$ cat config.mk
export PLATFORM = ihp-sg13g2
export DESIGN_NAME = vec_execute_unit
export DESIGN_NICKNAME = d
export VERILOG_FILES = /design/src/rtl/vec_exec_pkg.sv /design/src/rtl/vec_lane_mul.sv /design/src/rtl/vec_execute_unit.sv
export SDC_FILE = /design/constraint.sdc
export NUM_CORES = 1
export LEC_CHECK = 0
export ABC_AREA = 0
export BUFFER_PORTS_ARGS = -buffer_cell sg13g2_buf_2
export CORE_MARGIN = 25
export CORE_UTILIZATION = 57
export CTS_BUF_LIST = sg13g2_buf_4 sg13g2_buf_8
export DETAILED_ROUTE_END_ITERATION = 8
export HOLD_SLACK_MARGIN = 0.15
export PLACE_DENSITY = 0.78
export SLEW_MARGIN = 25
export SYNTH_ARGS = -nofsm -noshare
export SYNTH_HDL_FRONTEND = slang
export SYNTH_SLANG_ARGS = --single-unit
$ cat constraint.sdc
create_clock -name I_CLOCK -period 3.4 [get_ports I_CLOCK]
set_clock_uncertainty 0.05 [all_clocks]
set_input_delay 0.68 -clock I_CLOCK [delete_from_list [all_inputs] [get_ports I_CLOCK]]
set_output_delay 0.68 -clock I_CLOCK [all_outputs]
set_load 0.01 [all_outputs]
$ cat src/rtl/vec_exec_pkg.sv
// ---------------------------------------------------------------------------
// vec_exec_pkg
//   Shared definitions for the vector execute unit: opcode encodings, the
//   control FSM state type and a helper that locates a lane inside a packed
//   vector.
// ---------------------------------------------------------------------------
package vec_exec_pkg;

   localparam logic [2:0] OP_VADD     = 3'd0;
   localparam logic [2:0] OP_VSUB     = 3'd1;
   localparam logic [2:0] OP_VAND     = 3'd2;
   localparam logic [2:0] OP_VMOVI    = 3'd3;
   localparam logic [2:0] OP_VCOMPMOV = 3'd4;
   localparam logic [2:0] OP_VMUL     = 3'd5;

   typedef enum logic {
      ST_IDLE = 1'b0,
      ST_MUL  = 1'b1
   } state_t;

   // Bit position of the least significant bit of a lane in a packed vector.
   function automatic int lane_lsb(input int lane, input int width);
      return lane * width;
   endfunction

endpackage

$ cat src/rtl/vec_lane_mul.sv
// ---------------------------------------------------------------------------
// vec_lane_mul
//   One lane of the iterative radix-2 shift-add multiplier. Each step adds the
//   shifted multiplicand when the current multiplier LSB is set, so a full
//   product takes LANE_WIDTH steps. Only the low LANE_WIDTH bits are kept.
//
// Ports
//   clk        in   clock, state updates on the falling edge
//   load       in   capture operands and clear the accumulator
//   step       in   perform one shift-add iteration
//   a, b       in   multiplicand / multiplier (LANE_WIDTH)
//   prod       out  accumulator (final product once all steps are done)
//   prod_next  out  accumulator value after the current step
// ---------------------------------------------------------------------------
module vec_lane_mul #(
   parameter int LANE_WIDTH = 16
) (
   input  logic                  clk,
   input  logic                  load,
   input  logic                  step,
   input  logic [LANE_WIDTH-1:0] a,
   input  logic [LANE_WIDTH-1:0] b,
   output logic [LANE_WIDTH-1:0] prod,
   output logic [LANE_WIDTH-1:0] prod_next
);

   logic [LANE_WIDTH-1:0] mcand_p0;
   logic [LANE_WIDTH-1:0] mplier_p0;
   logic [LANE_WIDTH-1:0] acc_p0;

   assign prod_next = acc_p0 + (mplier_p0[0] ? mcand_p0 : '0);
   assign prod      = acc_p0;

   // Datapath only: a fresh load always precedes use, so no reset needed.
   always_ff @(negedge clk) begin
      if (load) begin
         acc_p0    <= '0;
         mcand_p0  <= a;
         mplier_p0 <= b;
      end else if (step) begin
         acc_p0    <= prod_next;
         mcand_p0  <= mcand_p0 << 1;
         mplier_p0 <= mplier_p0 >> 1;
      end
   end

endmodule

$ cat src/rtl/vec_execute_unit.sv
// ---------------------------------------------------------------------------
// vec_execute_unit
//   LANES-wide integer vector execute stage between DE and MEM. Single-cycle
//   lane-wise ALU ops (VADD, VSUB, VAND, VMOVI, VCOMPMOV) and an iterative
//   VMUL that runs LANE_WIDTH shift-add steps in all lanes in parallel.
//   All state changes on the falling clock edge.
//
// Build option
//   VEC_EXEC_SATURATE_EN : when defined, VADD/VSUB saturate per lane as
//                          signed values; otherwise they wrap.
//
// Ports
//   I_CLOCK        in   clock
//   I_RESET_N      in   asynchronous active-low reset
//   I_Valid        in   DE presents an op
//   O_Ready        out  op accepted this cycle when I_Valid is also high
//   I_Op           in   opcode (6,7 reserved)
//   I_Idx          in   target lane for VCOMPMOV
//   I_VecSrc1/2    in   vector operands
//   I_Scalar       in   scalar for VMOVI / VCOMPMOV
//   I_DestVRegIdx  in   destination vector register
//   I_GPUStall     in   downstream cannot take a result
//   O_Valid        out  result present
//   O_VecDest      out  result vector
//   O_DestVRegIdx  out  destination register of the result
//   O_VRegWEn      out  result writes a register
//   O_Busy         out  VMUL in flight
// ---------------------------------------------------------------------------
module vec_execute_unit
   import vec_exec_pkg::*;
#(
   parameter int LANES      = 4,
   parameter int LANE_WIDTH = 16,
   parameter int VREG_IDW   = 6
) (
   input  logic                        I_CLOCK,
   input  logic                        I_RESET_N,
   input  logic                        I_Valid,
   output logic                        O_Ready,
   input  logic [2:0]                  I_Op,
   input  logic [$clog2(LANES)-1:0]    I_Idx,
   input  logic [LANES*LANE_WIDTH-1:0] I_VecSrc1,
   input  logic [LANES*LANE_WIDTH-1:0] I_VecSrc2,
   input  logic [LANE_WIDTH-1:0]       I_Scalar,
   input  logic [VREG_IDW-1:0]         I_DestVRegIdx,
   input  logic                        I_GPUStall,
   output logic                        O_Valid,
   output logic [LANES*LANE_WIDTH-1:0] O_VecDest,
   output logic [VREG_IDW-1:0]         O_DestVRegIdx,
   output logic                        O_VRegWEn,
   output logic                        O_Busy
);

   localparam int VEC_W = LANES * LANE_WIDTH;
   localparam int IDX_W = $clog2(LANES);
   localparam int CNT_W = (LANE_WIDTH > 2) ? $clog2(LANE_WIDTH) : 1;

`ifdef VEC_EXEC_SATURATE_EN
   // Clamp a LANE_WIDTH+1 bit signed sum to the signed lane range.
   function automatic logic [LANE_WIDTH-1:0] sat_lane(input logic [LANE_WIDTH:0] s);
      if (s[LANE_WIDTH] != s[LANE_WIDTH-1])
         return s[LANE_WIDTH] ? {1'b1, {(LANE_WIDTH-1){1'b0}}}
                              : {1'b0, {(LANE_WIDTH-1){1'b1}}};
      return s[LANE_WIDTH-1:0];
   endfunction
`endif

   function automatic logic [LANE_WIDTH-1:0] lane_add(input logic signed [LANE_WIDTH-1:0] x,
                                                       input logic signed [LANE_WIDTH-1:0] y);
`ifdef VEC_EXEC_SATURATE_EN
      return sat_lane({x[LANE_WIDTH-1], x} + {y[LANE_WIDTH-1], y});
`else
      return x + y;
`endif
   endfunction

   function automatic logic [LANE_WIDTH-1:0] lane_sub(input logic signed [LANE_WIDTH-1:0] x,
                                                       input logic signed [LANE_WIDTH-1:0] y);
`ifdef VEC_EXEC_SATURATE_EN
      return sat_lane({x[LANE_WIDTH-1], x} - {y[LANE_WIDTH-1], y});
`else
      return x - y;
`endif
   endfunction

   state_t             state, state_nxt;
   logic [CNT_W-1:0]   cnt;
   logic               done;       // final product parked behind a stall
   logic               accept;
   logic               mul_load, mul_step, mul_fin, mul_park;
   logic [VEC_W-1:0]   alu_res;
   logic               alu_wen;
   logic [VEC_W-1:0]   mul_acc, mul_nxt, mul_res;
   logic [VREG_IDW-1:0] mul_idx;

   logic               vld_p0;
   logic [VEC_W-1:0]   res_p0;
   logic [VREG_IDW-1:0] idx_p0;
   logic               wen_p0;

   assign O_Ready = I_RESET_N && (state == ST_IDLE) && !(vld_p0 && I_GPUStall);
   assign accept  = I_Valid && O_Ready;
   assign O_Busy  = (state == ST_MUL);

   // Per-lane ALU and multiplier.
   for (genvar g = 0; g < LANES; g++) begin : g_lane
      logic [LANE_WIDTH-1:0] a, b, r;

      assign a = I_VecSrc1[lane_lsb(g, LANE_WIDTH) +: LANE_WIDTH];
      assign b = I_VecSrc2[lane_lsb(g, LANE_WIDTH) +: LANE_WIDTH];

      always_comb begin
         r = '0;
         case (I_Op)
            OP_VADD:     r = lane_add(a, b);
            OP_VSUB:     r = lane_sub(a, b);
            OP_VAND:     r = a & b;
            OP_VMOVI:    r = I_Scalar;
            OP_VCOMPMOV: r = (I_Idx == IDX_W'(g)) ? I_Scalar : a;
            default:     r = '0;   // VMUL comes from the multiplier; reserved ops yield 0
         endcase
      end

      assign alu_res[lane_lsb(g, LANE_WIDTH) +: LANE_WIDTH] = r;

      vec_lane_mul #(.LANE_WIDTH(LANE_WIDTH)) u_mul (
         .clk       (I_CLOCK),
         .load      (mul_load),
         .step      (mul_step),
         .a         (a),
         .b         (b),
         .prod      (mul_acc[lane_lsb(g, LANE_WIDTH) +: LANE_WIDTH]),
         .prod_next (mul_nxt[lane_lsb(g, LANE_WIDTH) +: LANE_WIDTH])
      );
   end

   assign alu_wen = (I_Op <= OP_VMUL);
   // The last step's sum is taken combinationally so VMUL needs no extra cycle.
   assign mul_res = done ? mul_acc : mul_nxt;

   // ---- control FSM: state register ----
   always_ff @(negedge I_CLOCK or negedge I_RESET_N) begin
      if (!I_RESET_N) state <= ST_IDLE;
      else            state <= state_nxt;
   end

   // ---- control FSM: next state and multiplier strobes ----
   // A finished product is only presented while downstream is not stalling;
   // otherwise it parks in the multiplier and the FSM stays in MUL.
   always_comb begin
      state_nxt = state;
      mul_load  = 1'b0;
      mul_step  = 1'b0;
      mul_fin   = 1'b0;
      mul_park  = 1'b0;
      case (state)
         ST_IDLE: begin
            if (accept && I_Op == OP_VMUL) begin
               mul_load  = 1'b1;
               state_nxt = ST_MUL;
            end
         end
         ST_MUL: begin
            if (done) begin
               if (!I_GPUStall) begin
                  mul_fin   = 1'b1;
                  state_nxt = ST_IDLE;
               end
            end else begin
               mul_step = 1'b1;
               if (cnt == '0) begin
                  if (!I_GPUStall) begin
                     mul_fin   = 1'b1;
                     state_nxt = ST_IDLE;
                  end else begin
                     mul_park = 1'b1;
                  end
               end
            end
         end
         default: state_nxt = ST_IDLE;
      endcase
   end

   // ---- iteration counter and parked flag ----
   always_ff @(negedge I_CLOCK or negedge I_RESET_N) begin
      if (!I_RESET_N) begin
         cnt  <= '0;
         done <= 1'b0;
      end else begin
         if (mul_load)
            cnt <= CNT_W'(LANE_WIDTH - 1);
         else if (mul_step && cnt != '0)
            cnt <= cnt - 1'b1;

         if (mul_load || mul_fin) done <= 1'b0;
         else if (mul_park)       done <= 1'b1;
      end
   end

   always_ff @(negedge I_CLOCK) begin
      if (mul_load) mul_idx <= I_DestVRegIdx;
   end

   // ---- stage p0: output register ----
   always_ff @(negedge I_CLOCK or negedge I_RESET_N) begin
      if (!I_RESET_N) begin
         vld_p0 <= 1'b0;
         res_p0 <= '0;
         idx_p0 <= '0;
         wen_p0 <= 1'b0;
      end else if (accept && I_Op != OP_VMUL) begin
         vld_p0 <= 1'b1;
         res_p0 <= alu_res;
         idx_p0 <= I_DestVRegIdx;
         wen_p0 <= alu_wen;
      end else if (mul_fin) begin
         vld_p0 <= 1'b1;
         res_p0 <= mul_res;
         idx_p0 <= mul_idx;
         wen_p0 <= 1'b1;
      end else if (vld_p0 && !I_GPUStall) begin
         vld_p0 <= 1'b0;
         wen_p0 <= 1'b0;
      end
   end

   assign O_Valid       = vld_p0;
   assign O_VecDest     = res_p0;
   assign O_DestVRegIdx = idx_p0;
   assign O_VRegWEn     = wen_p0;

endmodule

==> results of run 1 <==
==> worst min-delay path: cells and delay by family (launching register included) <==
family	cells	cell delay, ps
AOI/OAI and AO/OA	1	40
and+or+nand+nor	1	50
DFF	1	170
==> layout by cell type, fill, tap and decap left out, types with 18 or more instances in the layout <==
master,count
inv_1,478
a21oi_1,165
a21oi_2,33
and2_1,43
nor2_2,19
buf_8,125
dfrbpq_1,274
tiehi,198
nor3_1,63
nand4_1,18
nor2b_1,46
buf_2,362
a21o_1,88
xor2_1,79
o21ai_1,401
nand2b_1,41
a221oi_1,84
nand2_1,198
nor2_1,257
xnor2_1,231
buf_4,23
a22oi_1,226
buf_1,565
or2_1,43
nand3_1,82
==> layer usage <==
metal   vias up  global-route usage, %  wire length [um]
Metal1    13025                      -                 -
Metal2    12470                   38.2             57900
Metal3     1948                   22.4             50600
Metal4       47                   2.86             15200
Metal5        -                      0               304
==> report_power, final <==
part           internal [W]  switching, W
registers           0.00609      0.000789
logic               0.00211       0.00282
clock network       0.00132       0.00144
total               0.00951       0.00505
==> metrics by stage <==
stage | hold WS [ps] | std cells | setup TNS, ps
2_1_floorplan | 218 | 3369 | -45150
5_1_grt | 262 | 4292 | -42030
3_5_place_dp | 237 | 3900 | -126060
3_3_place_gp | 232 | 3900 | -115320
4_1_cts | 244 | 4299 | -34880
6_report | 247 | 4292 | -39300
==> cell type report <==
type | instances | area [um^2] | area share [%]
clock buffers | 49 | 1160 | 2.22
inverters | 205 | 1120 | 2.15
clock inverters | 277 | 1510 | 2.90
flip-flops and latches | 276 | 13500 | 25.9
tie cells | 198 | 1440 | 2.75
repair buffers | 1037 | 10000 | 19.2
multi-input cells | 2250 | 23400 | 44.9
==> cell families (layout without fill, tap and decap cells) <==
group           count (synthesis)  in the layout  share of synthesized area [%]
mux                            16             16                          0.705
other cells                     1            198                         0.0176
compound gates                997            997                           24.9
xor+xnor                      310            310                           10.9
buf+inv                       645           1568                           11.3
flops                         276            276                           32.8
simple gates                  927            927                           19.3
==> state kept, by name (all words and copies together) (netlist names), 4 cells and up <==
register	flops
cnt	4
O_VecDest	64
mul_idx	6
O_DestVRegIdx	6
g_lane.u_mul.mcand_p0	64
g_lane.u_mul.mplier_p0	64
g_lane.u_mul.prod	64
==> worst max-delay path by stage <==
stage | startpoint | endpoint | slack, ps | cells after the start
6_report | I_Op[2] | O_VecDest[14] | -1040 | 19
5_1_grt | I_Op[2] | O_VecDest[27] | -1090 | 20
4_1_cts | I_Op[2] | O_VecDest[14] | -900 | 19
3_5_place_dp | I_Op[1] | O_VecDest[14] | -1540 | 19
3_3_place_gp | I_Op[1] | O_VecDest[14] | -1450 | 20
2_1_floorplan | I_Op[1] | O_VecDest[14] | -1090 | 18
==> what timing repair did <==
action / CTS / global route
endpoints found under the setup margin: 69 / 199
resized for setup: 88 / 86
hold endpoints to repair: 0 / 0
hold buffers: 0 / 0
setup buffers: 91 / 34
gates cloned: 0 / 0
pin swaps: 105 / 91
==> impl_results.md, run 1 <==
* Worst-Margin Slew at 473 ps
* Final Net Count at 4,447
* PwrDens at 279 nW/um^2
* CP Capture Type: flop
* Setup Viol. Count Final at 59
* Placement row count at 70
* Pre-antenna DRT Iters at 5
* Die W at 319 um
* H-tree levels at 3
* Synth cell count leaders: o21ai_1, buf_1, dfrbpq_1
* N_diodes at 0
* Worst hold start: cnt[3]
* Largest net degree at the start of global routing at 9
* Placed Instance Area at 48,000 um^2
* Clock Tree Buf Depth at 3
* Initial antenna violation count at 0
* Die Y at 319 um
* Vias per cell at 6.40
* Violated checks: setup timing
* Leakage power at 1520 nW
* Share of cells above drive strength 1 at 14.7%
* Tapcells at 0
* Synth Flop Type: dfrbpq_1
* Setup CP Type: in -> reg
* CP Launch Type: input port
* Yosys cell types at 36
* Fillers at 3,327
* RSZ-0062 raised after global routing: yes
* Post-DP HPWL at 96.5 mm
* WL final at 124 mm
* Vias at 27,490
* Area delta synth->final at 26.7%
* CTS tree: done
* Worst-path cell chain: buf_16, nor2_2, buf_8, buf_16, nand2_2, buf_8, and2_2, xnor2_1, a22oi_1, a21oi_2, o21ai_1, nand4_1, a221oi_1, buf_2, nor3_2, nor4_2, buf_2, mux2_1, nor4_2
* Hold Crit Depth at 2
* Worst-Skew Late Latency at 350 ps
* Core area at 71,000 um^2
* Count leader, synth: o21ai_1
* Initial Util at 58.0%
* CTS Sinks at 276
* CTS clock-pin slew for the worst setup and hold paths at 30 ps
* Hold EP: cnt[3]
* Synth top area share at 32.8%
* FF-to-FF setup slack at 850 ps
* Wire per inst at 28.9 um
* Synth area leaders: dfrbpq_1, o21ai_1, xnor2_1, buf_1, a22oi_1
* Iter 0 DRT Violations at 2,959
* Drt drc at 0
* Synth warnings at 1
* Leading area contributor after synthesis: dfrbpq_1
* Mapped Cells at 3,172
* Routed Antenna Nets at 0
* Slowest stage cell, crit path: nand4_1
* GPL Wtd Cong at 0.551
* Post-Syn Area at 41,200 um^2
* Final instance area at 52,200 um^2
* Final WS setup at -1040 ps
* Grt total ovfl at 0
* Worst Path Arrival at 2900 ps
* Number of global-route vias before repair at 25,596
* CP max stage delay at 200 ps
* Tot GR Track Use at 15.4%
* Relative slew margins at 81.1%
* Cells on worst reg2reg path at 13
* First-pass GRT wire length at 185 mm
* CP Max Fanout at 6
* Mean area per synthesized cell at 13.0 um^2
* R2r endpoint: O_VecDest[28]
* Sequential element share of the synthesized area at 32.8%
* Hold Violations, Final at 0
* CP delay by family, top: simple AND/OR/NAND/NOR gates
* Crit path required time at 1860 ps
* Max-fanout violation count at 0
* Root Buffer: buf_8
* Maximum VDD drop at 0.00612 V
* Core Util, Final at 73.5%
* I/O Pins at 233
* CTS Buf Count at 44
* Reg2Reg Launch Point: g_lane[1].u_mul.mcand_p0[0]
* Max-cap viol count at 0
* Tot Pwr at 0.0146 W
* Final Max Tran Viols at 0
* HP Class: reg -> reg
* Pre-CTS setup slack at -1540 ps
* Critical path buffers and inverters at 6
* Die area at 102,000 um^2
* Port Buffers at 232
* FF+latch count, synth at 276
* Status: finished, violations left
Note: power is estimated with default switching activity, not from simulation.
==> run 2: changes to the inputs <==
--- a/config.mk
+++ b/config.mk
@@ -7,12 +7,16 @@
 export LEC_CHECK = 0
 export ABC_AREA = 0
 export BUFFER_PORTS_ARGS = -buffer_cell sg13g2_buf_2
+export CELL_PAD_IN_SITES_DETAIL_PLACEMENT = 0
+export CELL_PAD_IN_SITES_GLOBAL_PLACEMENT = 1
 export CORE_MARGIN = 25
-export CORE_UTILIZATION = 57
+export CORE_UTILIZATION = 48
 export CTS_BUF_LIST = sg13g2_buf_4 sg13g2_buf_8
 export DETAILED_ROUTE_END_ITERATION = 8
 export HOLD_SLACK_MARGIN = 0.15
-export PLACE_DENSITY = 0.78
+export MAX_ROUTING_LAYER = Metal4
+export PLACE_DENSITY = 0.84
+export RECOVER_POWER = 50
 export SLEW_MARGIN = 25
 export SYNTH_ARGS = -nofsm -noshare
 export SYNTH_HDL_FRONTEND = slang
==> impl_results.md, run 2 (same netlist as run 1, synthesis figures left out) <==
* Status: finished, violations left
* Violated checks: setup timing
* CP Max Fanout at 5 (-1)
* H-tree levels at 3 (unchanged)
* Commonest non-fill, non-tap cells in the layout: buf_1, inv_1, o21ai_1, dfrbpq_1, buf_2
* Metal4 WL at 12.7 mm (-17%)
* Number of global-route vias before repair at 25,197 (-1.6%)
* N_diodes at 0 (unchanged)
* CP Capture Type: flop
* Fillers at 4,747 (+43%)
* CTS clock-pin slew for the worst setup and hold paths at 30 ps (about the same)
* Worst-Margin Slew at 452 ps (-21.2 ps)
* Max-cap viol count at 0 (unchanged)
* I/O Pins at 233 (unchanged)
* RSZ-0062 raised after global routing: yes
* WP depth at 17 (-2)
* Setup CP Type: in -> reg
* Die W at 343 um (+7.6%)
* Drt drc at 0 (unchanged)
* Final Max Tran Viols at 0 (unchanged)
* Worst-path cell chain: buf_16, nor2_2, buf_8, buf_2, a21oi_2, mux2_1, a21o_1, a221oi_1, o21ai_1, a221oi_1, buf_2, nor4_2, nor4_2, o21ai_1, a21o_1, a221oi_1, nand3b_1
* GPL Wtd Cong at 0.697 (+26%)
* Most frequent CP cell: a221oi_1
* First-pass GRT wire length at 185 mm (+0.19%)
* Grt total ovfl at 0 (unchanged)
* Largest net degree at the start of global routing at 9 (unchanged)
* Crit path required time at 1870 ps (about the same)
* Placement row count at 77 (+10%)
* Relative slew margins at 82.0% (+0.85 points)
* Final WS setup at -1040 ps (+0.130 ps)
* Root Buffer: buf_8
* Setup Viol. Count Final at 256 (+330%)
* Core area at 85,100 um^2 (+20%)
* Metal3 routed WL at 53.4 mm (+5.4%)
* Port Buffers at 232 (unchanged)
* Critical path buffers and inverters at 4 (-2)
* CTS Sinks at 276 (unchanged)
* Area delta synth->final at 27.1%
* Most common cell after layout, fill and taps aside: buf_1
* Leakage power at 2320 nW (+53%)
* Area occupied by multi-input gates at 23,400 um^2 (-0.24%)
* Initial antenna violation count at 0 (unchanged)
* Cells on worst reg2reg path at 13 (unchanged)
* Vias per cell at 6.22 (-2.9%)
* Die area at 118,000 um^2 (+16%)
* Hold Violations, Final at 0 (unchanged)
* Routed Antenna Nets at 0 (unchanged)
* Pre-antenna DRT Iters at 5 (unchanged)
* Register Area at 13,500 um^2 (about the same)
* Slowest stage cell, crit path: nor4_2
* Maximum VDD drop at 0.0114 V (+86%)
* Share of cells above drive strength 1 at 12.5% (-2.1 points)
* WL final at 126 mm (+1.6%)
* Worst Path Arrival at 2910 ps (about the same)
* CP Launch Type: input port
* Clock Tree Buf Depth at 3 (unchanged)
* Max-fanout violation count at 0 (unchanged)
* Worst-Skew Late Latency at 350 ps (about the same)
* Initial Util at 48.4% (-9.6 points)
* CP delay by family, top: compound AO/OA/AOI/OAI gates
* Final Net Count at 4,458 (+0.25%)
* Die Y at 343 um (+7.6%)
* Vias at 26,769 (-2.6%)
* Tapcells at 0 (unchanged)
* Post-DP HPWL at 98.8 mm (+2.4%)
* Hold Crit Depth at 2 (unchanged)
* HP Class: reg -> reg
* CTS Buf Count at 44 (unchanged)
* Wire per inst at 29.3 um (+1.3%)
* Tot GR Track Use at 18.6% (+3.2 points)
* Core Util, Final at 61.5% (-12 points)
* CTS tree: done
* Iter 0 DRT Violations at 2,120 (-28%)
* Pre-CTS setup slack at -1440 ps (+97.4 ps)
* CP max stage delay at 210 ps (about the same)
* DR top layer: Metal4
* Metal2 Wirelength at 60.0 mm (+3.6%)
* PwrDens at 277 nW/um^2 (-0.77%)
==> run 2: path summary, 6_finish.rpt <==
check,from,to,slack [ps]
setup / recovery,I_Op[2],O_VecDest[31],-1040
hold / removal,cnt[3],cnt[3],240
setup reg to reg,g_lane[3].u_mul.mcand_p0[0],O_VecDest[63],730
hold reg to reg,cnt[3],cnt[3],240
max in group asynchronous,I_RESET_N,O_VecDest[32],10
min in group asynchronous,I_RESET_N,cnt[1],2600
==> run 2: what timing repair did <==
| item | in CTS | in global routing |
|---|---|---|
| setup buffers | 65 | 96 |
| resized for setup | 88 | 82 |
| setup endpoints to repair | 116 | 93 |
| hold buffers | 0 | 0 |
| pin swaps | 99 | 115 |
==> run 2: final cells by class <==
class | instances | share of cell area [%]
Clock buffer | 49 | 2.21
Clock inverter | 280 | 2.91
Inverter | 205 | 2.15
Multi-Input combinational cell | 2250 | 44.6
Sequential cell | 276 | 25.8
Tie cell | 198 | 2.75
Timing Repair Buffer | 1048 | 19.5
==> run 2: power by group <==
group          internal [W]  switching (W)
sequential          0.00609       0.000806
combinational       0.00207        0.00278
clock               0.00132        0.00142
total               0.00948        0.00501
==> run 2: worst reg2reg max path, stage delays in order (launching register included) <==
cell and delay, ps:
dfrbpq_1 260, a21oi_1 110, o21ai_1 130, a221oi_1 350, nor2_2 140, a221oi_1 270, nor4_1 140, nor3_1 160
o21ai_1 150, a221oi_1 210, nand3_1 180, nand4_1 90, nor2b_1 180, nand4_1 140
==> run 2: stage by stage <==
stage,setup TNS [ps],power (W),cell area (um^2),std cells,hold WS [ps]
2_1_floorplan,-45150,0.0100,43400,3369,218
3_3_place_gp,-124470,0.0118,48300,3908,228
3_5_place_dp,-136910,0.0120,48300,3910,238
4_1_cts,-32500,0.0144,51900,4292,245
5_1_grt,-74300,0.0153,52300,4306,255
6_report,-59890,0.0145,52300,4306,244
==> run 2: per-layer routing <==
metal   vias up  global-route usage (%)
Metal2    12158                    33.2
Metal4        0                    1.79
Metal5        -                       -
Metal3     1541                    20.4
Metal1    13070                       -
==> run 3: changes to the inputs <==
--- a/config.mk
+++ b/config.mk
@@ -21,3 +21,4 @@
 export SYNTH_ARGS = -nofsm -noshare
 export SYNTH_HDL_FRONTEND = slang
 export SYNTH_SLANG_ARGS = --single-unit
+export TNS_END_PERCENT = 1
==> impl_results.md, run 3 (same netlist as run 1, synthesis figures left out) <==
* Iter 0 DRT Violations at 2,045 (-3.5%)
* Root Buffer: buf_8
* HP Class: reg -> reg
* Port Buffers at 232 (unchanged)
* PwrDens at 282 nW/um^2 (+1.7%)
* N_diodes at 0 (unchanged)
* Final Non-Filler Cells at 4,233 (-1.7%)
* Die area at 118,000 um^2 (unchanged)
* Status: finished, violations left
* Final Net Count at 4,382 (-1.7%)
* Hold WS at 247 ps (+3.28 ps)
* Placement row count at 77 (unchanged)
* CP Capture Type: flop
* Clock Tree Buf Depth at 3 (unchanged)
* Fillers at 4,840 (+2.0%)
* Metal2 Wirelength at 61.1 mm (+1.8%)
* Violated checks: setup timing
* CTS clock-pin slew for the worst setup and hold paths at 30 ps (about the same)
* Placed insts at 3,887 (-0.59%)
* Grt total ovfl at 0 (unchanged)
* Core area at 85,100 um^2 (unchanged)
* Initial Util at 48.4% (unchanged)
* Metal4 WL at 11.1 mm (-13%)
* Setup Viol. Count Final at 258 (+0.78%)
* Post-DP HPWL at 99.0 mm (+0.22%)
* Worst-Margin Slew at 468 ps (+15.7 ps)
* Wire per inst at 29.0 um (-0.90%)
* CTS Sinks at 276 (unchanged)
* Die Y at 343 um (unchanged)
* H-tree levels at 3 (unchanged)
* Most common cell after layout, fill and taps aside: buf_1
* Die W at 343 um (unchanged)
* Vias at 26,329 (-1.6%)
* Placed Instance Area at 47,800 um^2 (-0.99%)
* Final WS setup at -1010 ps (+32.7 ps)
* CP Max Fanout at 6 (+1)
* CTS tree: done
* Crit path required time at 1870 ps (about the same)
* Tot GR Track Use at 18.3% (-0.27 points)
* Pre-antenna DRT Iters at 7 (+2)
* CTS Buf Count at 45 (+2.3%)
* Worst Path Arrival at 2880 ps (-30 ps)
* Relative slew margins at 81.3% (-0.62 points)
* I/O Pins at 233 (unchanged)
* First-pass GRT wire length at 182 mm (-1.7%)
* Max-cap viol count at 0 (unchanged)
* Commonest non-fill, non-tap cells in the layout: buf_1, inv_1, o21ai_1, dfrbpq_1, nor2_1
* GPL Wtd Cong at 0.678 (-2.7%)
* Worst-Skew Late Latency at 350 ps (about the same)
* Final Max Tran Viols at 0 (unchanged)
* RSZ-0062 raised after global routing: yes
* Share of cells above drive strength 1 at 10.7% (-1.9 points)
* Maximum VDD drop at 0.0105 V (-7.6%)
* Setup CP Type: in -> reg
* CP Launch Type: input port
* Metal3 routed WL at 50.6 mm (-5.1%)
* Max-fanout violation count at 0 (unchanged)
* Hold Violations, Final at 0 (unchanged)
* Drt drc at 0 (unchanged)
* Largest net degree at the start of global routing at 9 (unchanged)
* Initial antenna violation count at 0 (unchanged)
* Number of global-route vias before repair at 24,915 (-1.1%)
* Area delta synth->final at 23.4%
* Tapcells at 0 (unchanged)
* Routed Antenna Nets at 0 (unchanged)
* Final instance area at 50,800 um^2 (-2.9%)
* WL final at 123 mm (-2.6%)
* Leakage power at 2380 nW (+2.6%)
* Vias per cell at 6.22 (about the same)
## run 3: repair_timing
action | in CTS | in global routing
gates resized for setup | 56 | 21
hold buffers | 0 | 0
setup buffers | 13 | 1
pin swaps | 28 | 17
endpoints found under the setup margin | 187 | 169
## run 3: worst paths after layout
| path | start | end | slack, ps | cells past startpoint |
|---|---|---|---|---|
| setup / recovery | I_Op[2] | O_VecDest[31] | -1010 | 19 |
| hold / removal | g_lane[3].u_mul.mcand_p0[15] | g_lane[3].u_mul.mcand_p0[15] | 250 | 2 |
| setup reg to reg | g_lane[3].u_mul.mcand_p0[0] | O_VecDest[63] | 740 | 13 |
| hold reg to reg | g_lane[3].u_mul.mcand_p0[15] | g_lane[3].u_mul.mcand_p0[15] | 250 | 2 |
| max in group asynchronous | I_RESET_N | O_VecDest[56] | -80 | 5 |
| min in group asynchronous | I_RESET_N | O_Valid | 2490 | 2 |
## run 3: worst max-delay path, stage by stage
cell and delay [ps]:
buf_8 50, nor2_2 40, buf_1 90, buf_2 120
buf_2 110, a21o_1 130, o21ai_1 90, a22oi_1 110
or4_1 220, o21ai_1 160, a221oi_1 150, buf_1 120
nor4_1 200, nor4_2 90, o21ai_1 120, buf_1 90
nand2_1 50, a221oi_1 150, nand3b_1 90
## run 3: cell type report
cell class,count,area [um^2],share of cell area (%)
Clock buffer,49,1160,2.27
Timing Repair Buffer,971,8940,17.6
Multi-Input combinational cell,2250,23100,45.5
Tie cell,198,1440,2.83
Sequential cell,276,13500,26.6
Clock inverter,284,1550,3.06
Inverter,205,1120,2.21
## run 3: metal layers
metal	part of all wire, %	global-route usage, %	up-vias
Metal1	-	-	12895
Metal2	50	33.5	12022
Metal3	41	19.7	1412
Metal4	9.0	1.48	0
Metal5	0	-	-
## run 3: per-stage QoR
step           TNS [ps]  power [W]  setup WS [ps]  utilization, %
5_1_grt          -70580     0.0151          -1100            59.7
3_5_place_dp    -157390     0.0119          -1530            56.2
3_3_place_gp    -149590     0.0117          -1450            56.2
6_report         -58210     0.0143          -1010            59.7
4_1_cts          -33720     0.0143           -959            59.9
2_1_floorplan    -88070    0.00995          -1100               -
## run 3: where the power goes
| part | internal, W | switching (W) | total, W |
|---|---|---|---|
| combinational | 0.00198 | 0.00274 | 0.00472 |
| clock | 0.00133 | 0.00140 | 0.00273 |
| sequential | 0.00608 | 0.000783 | 0.00687 |
| total | 0.00939 | 0.00493 | 0.0143 |
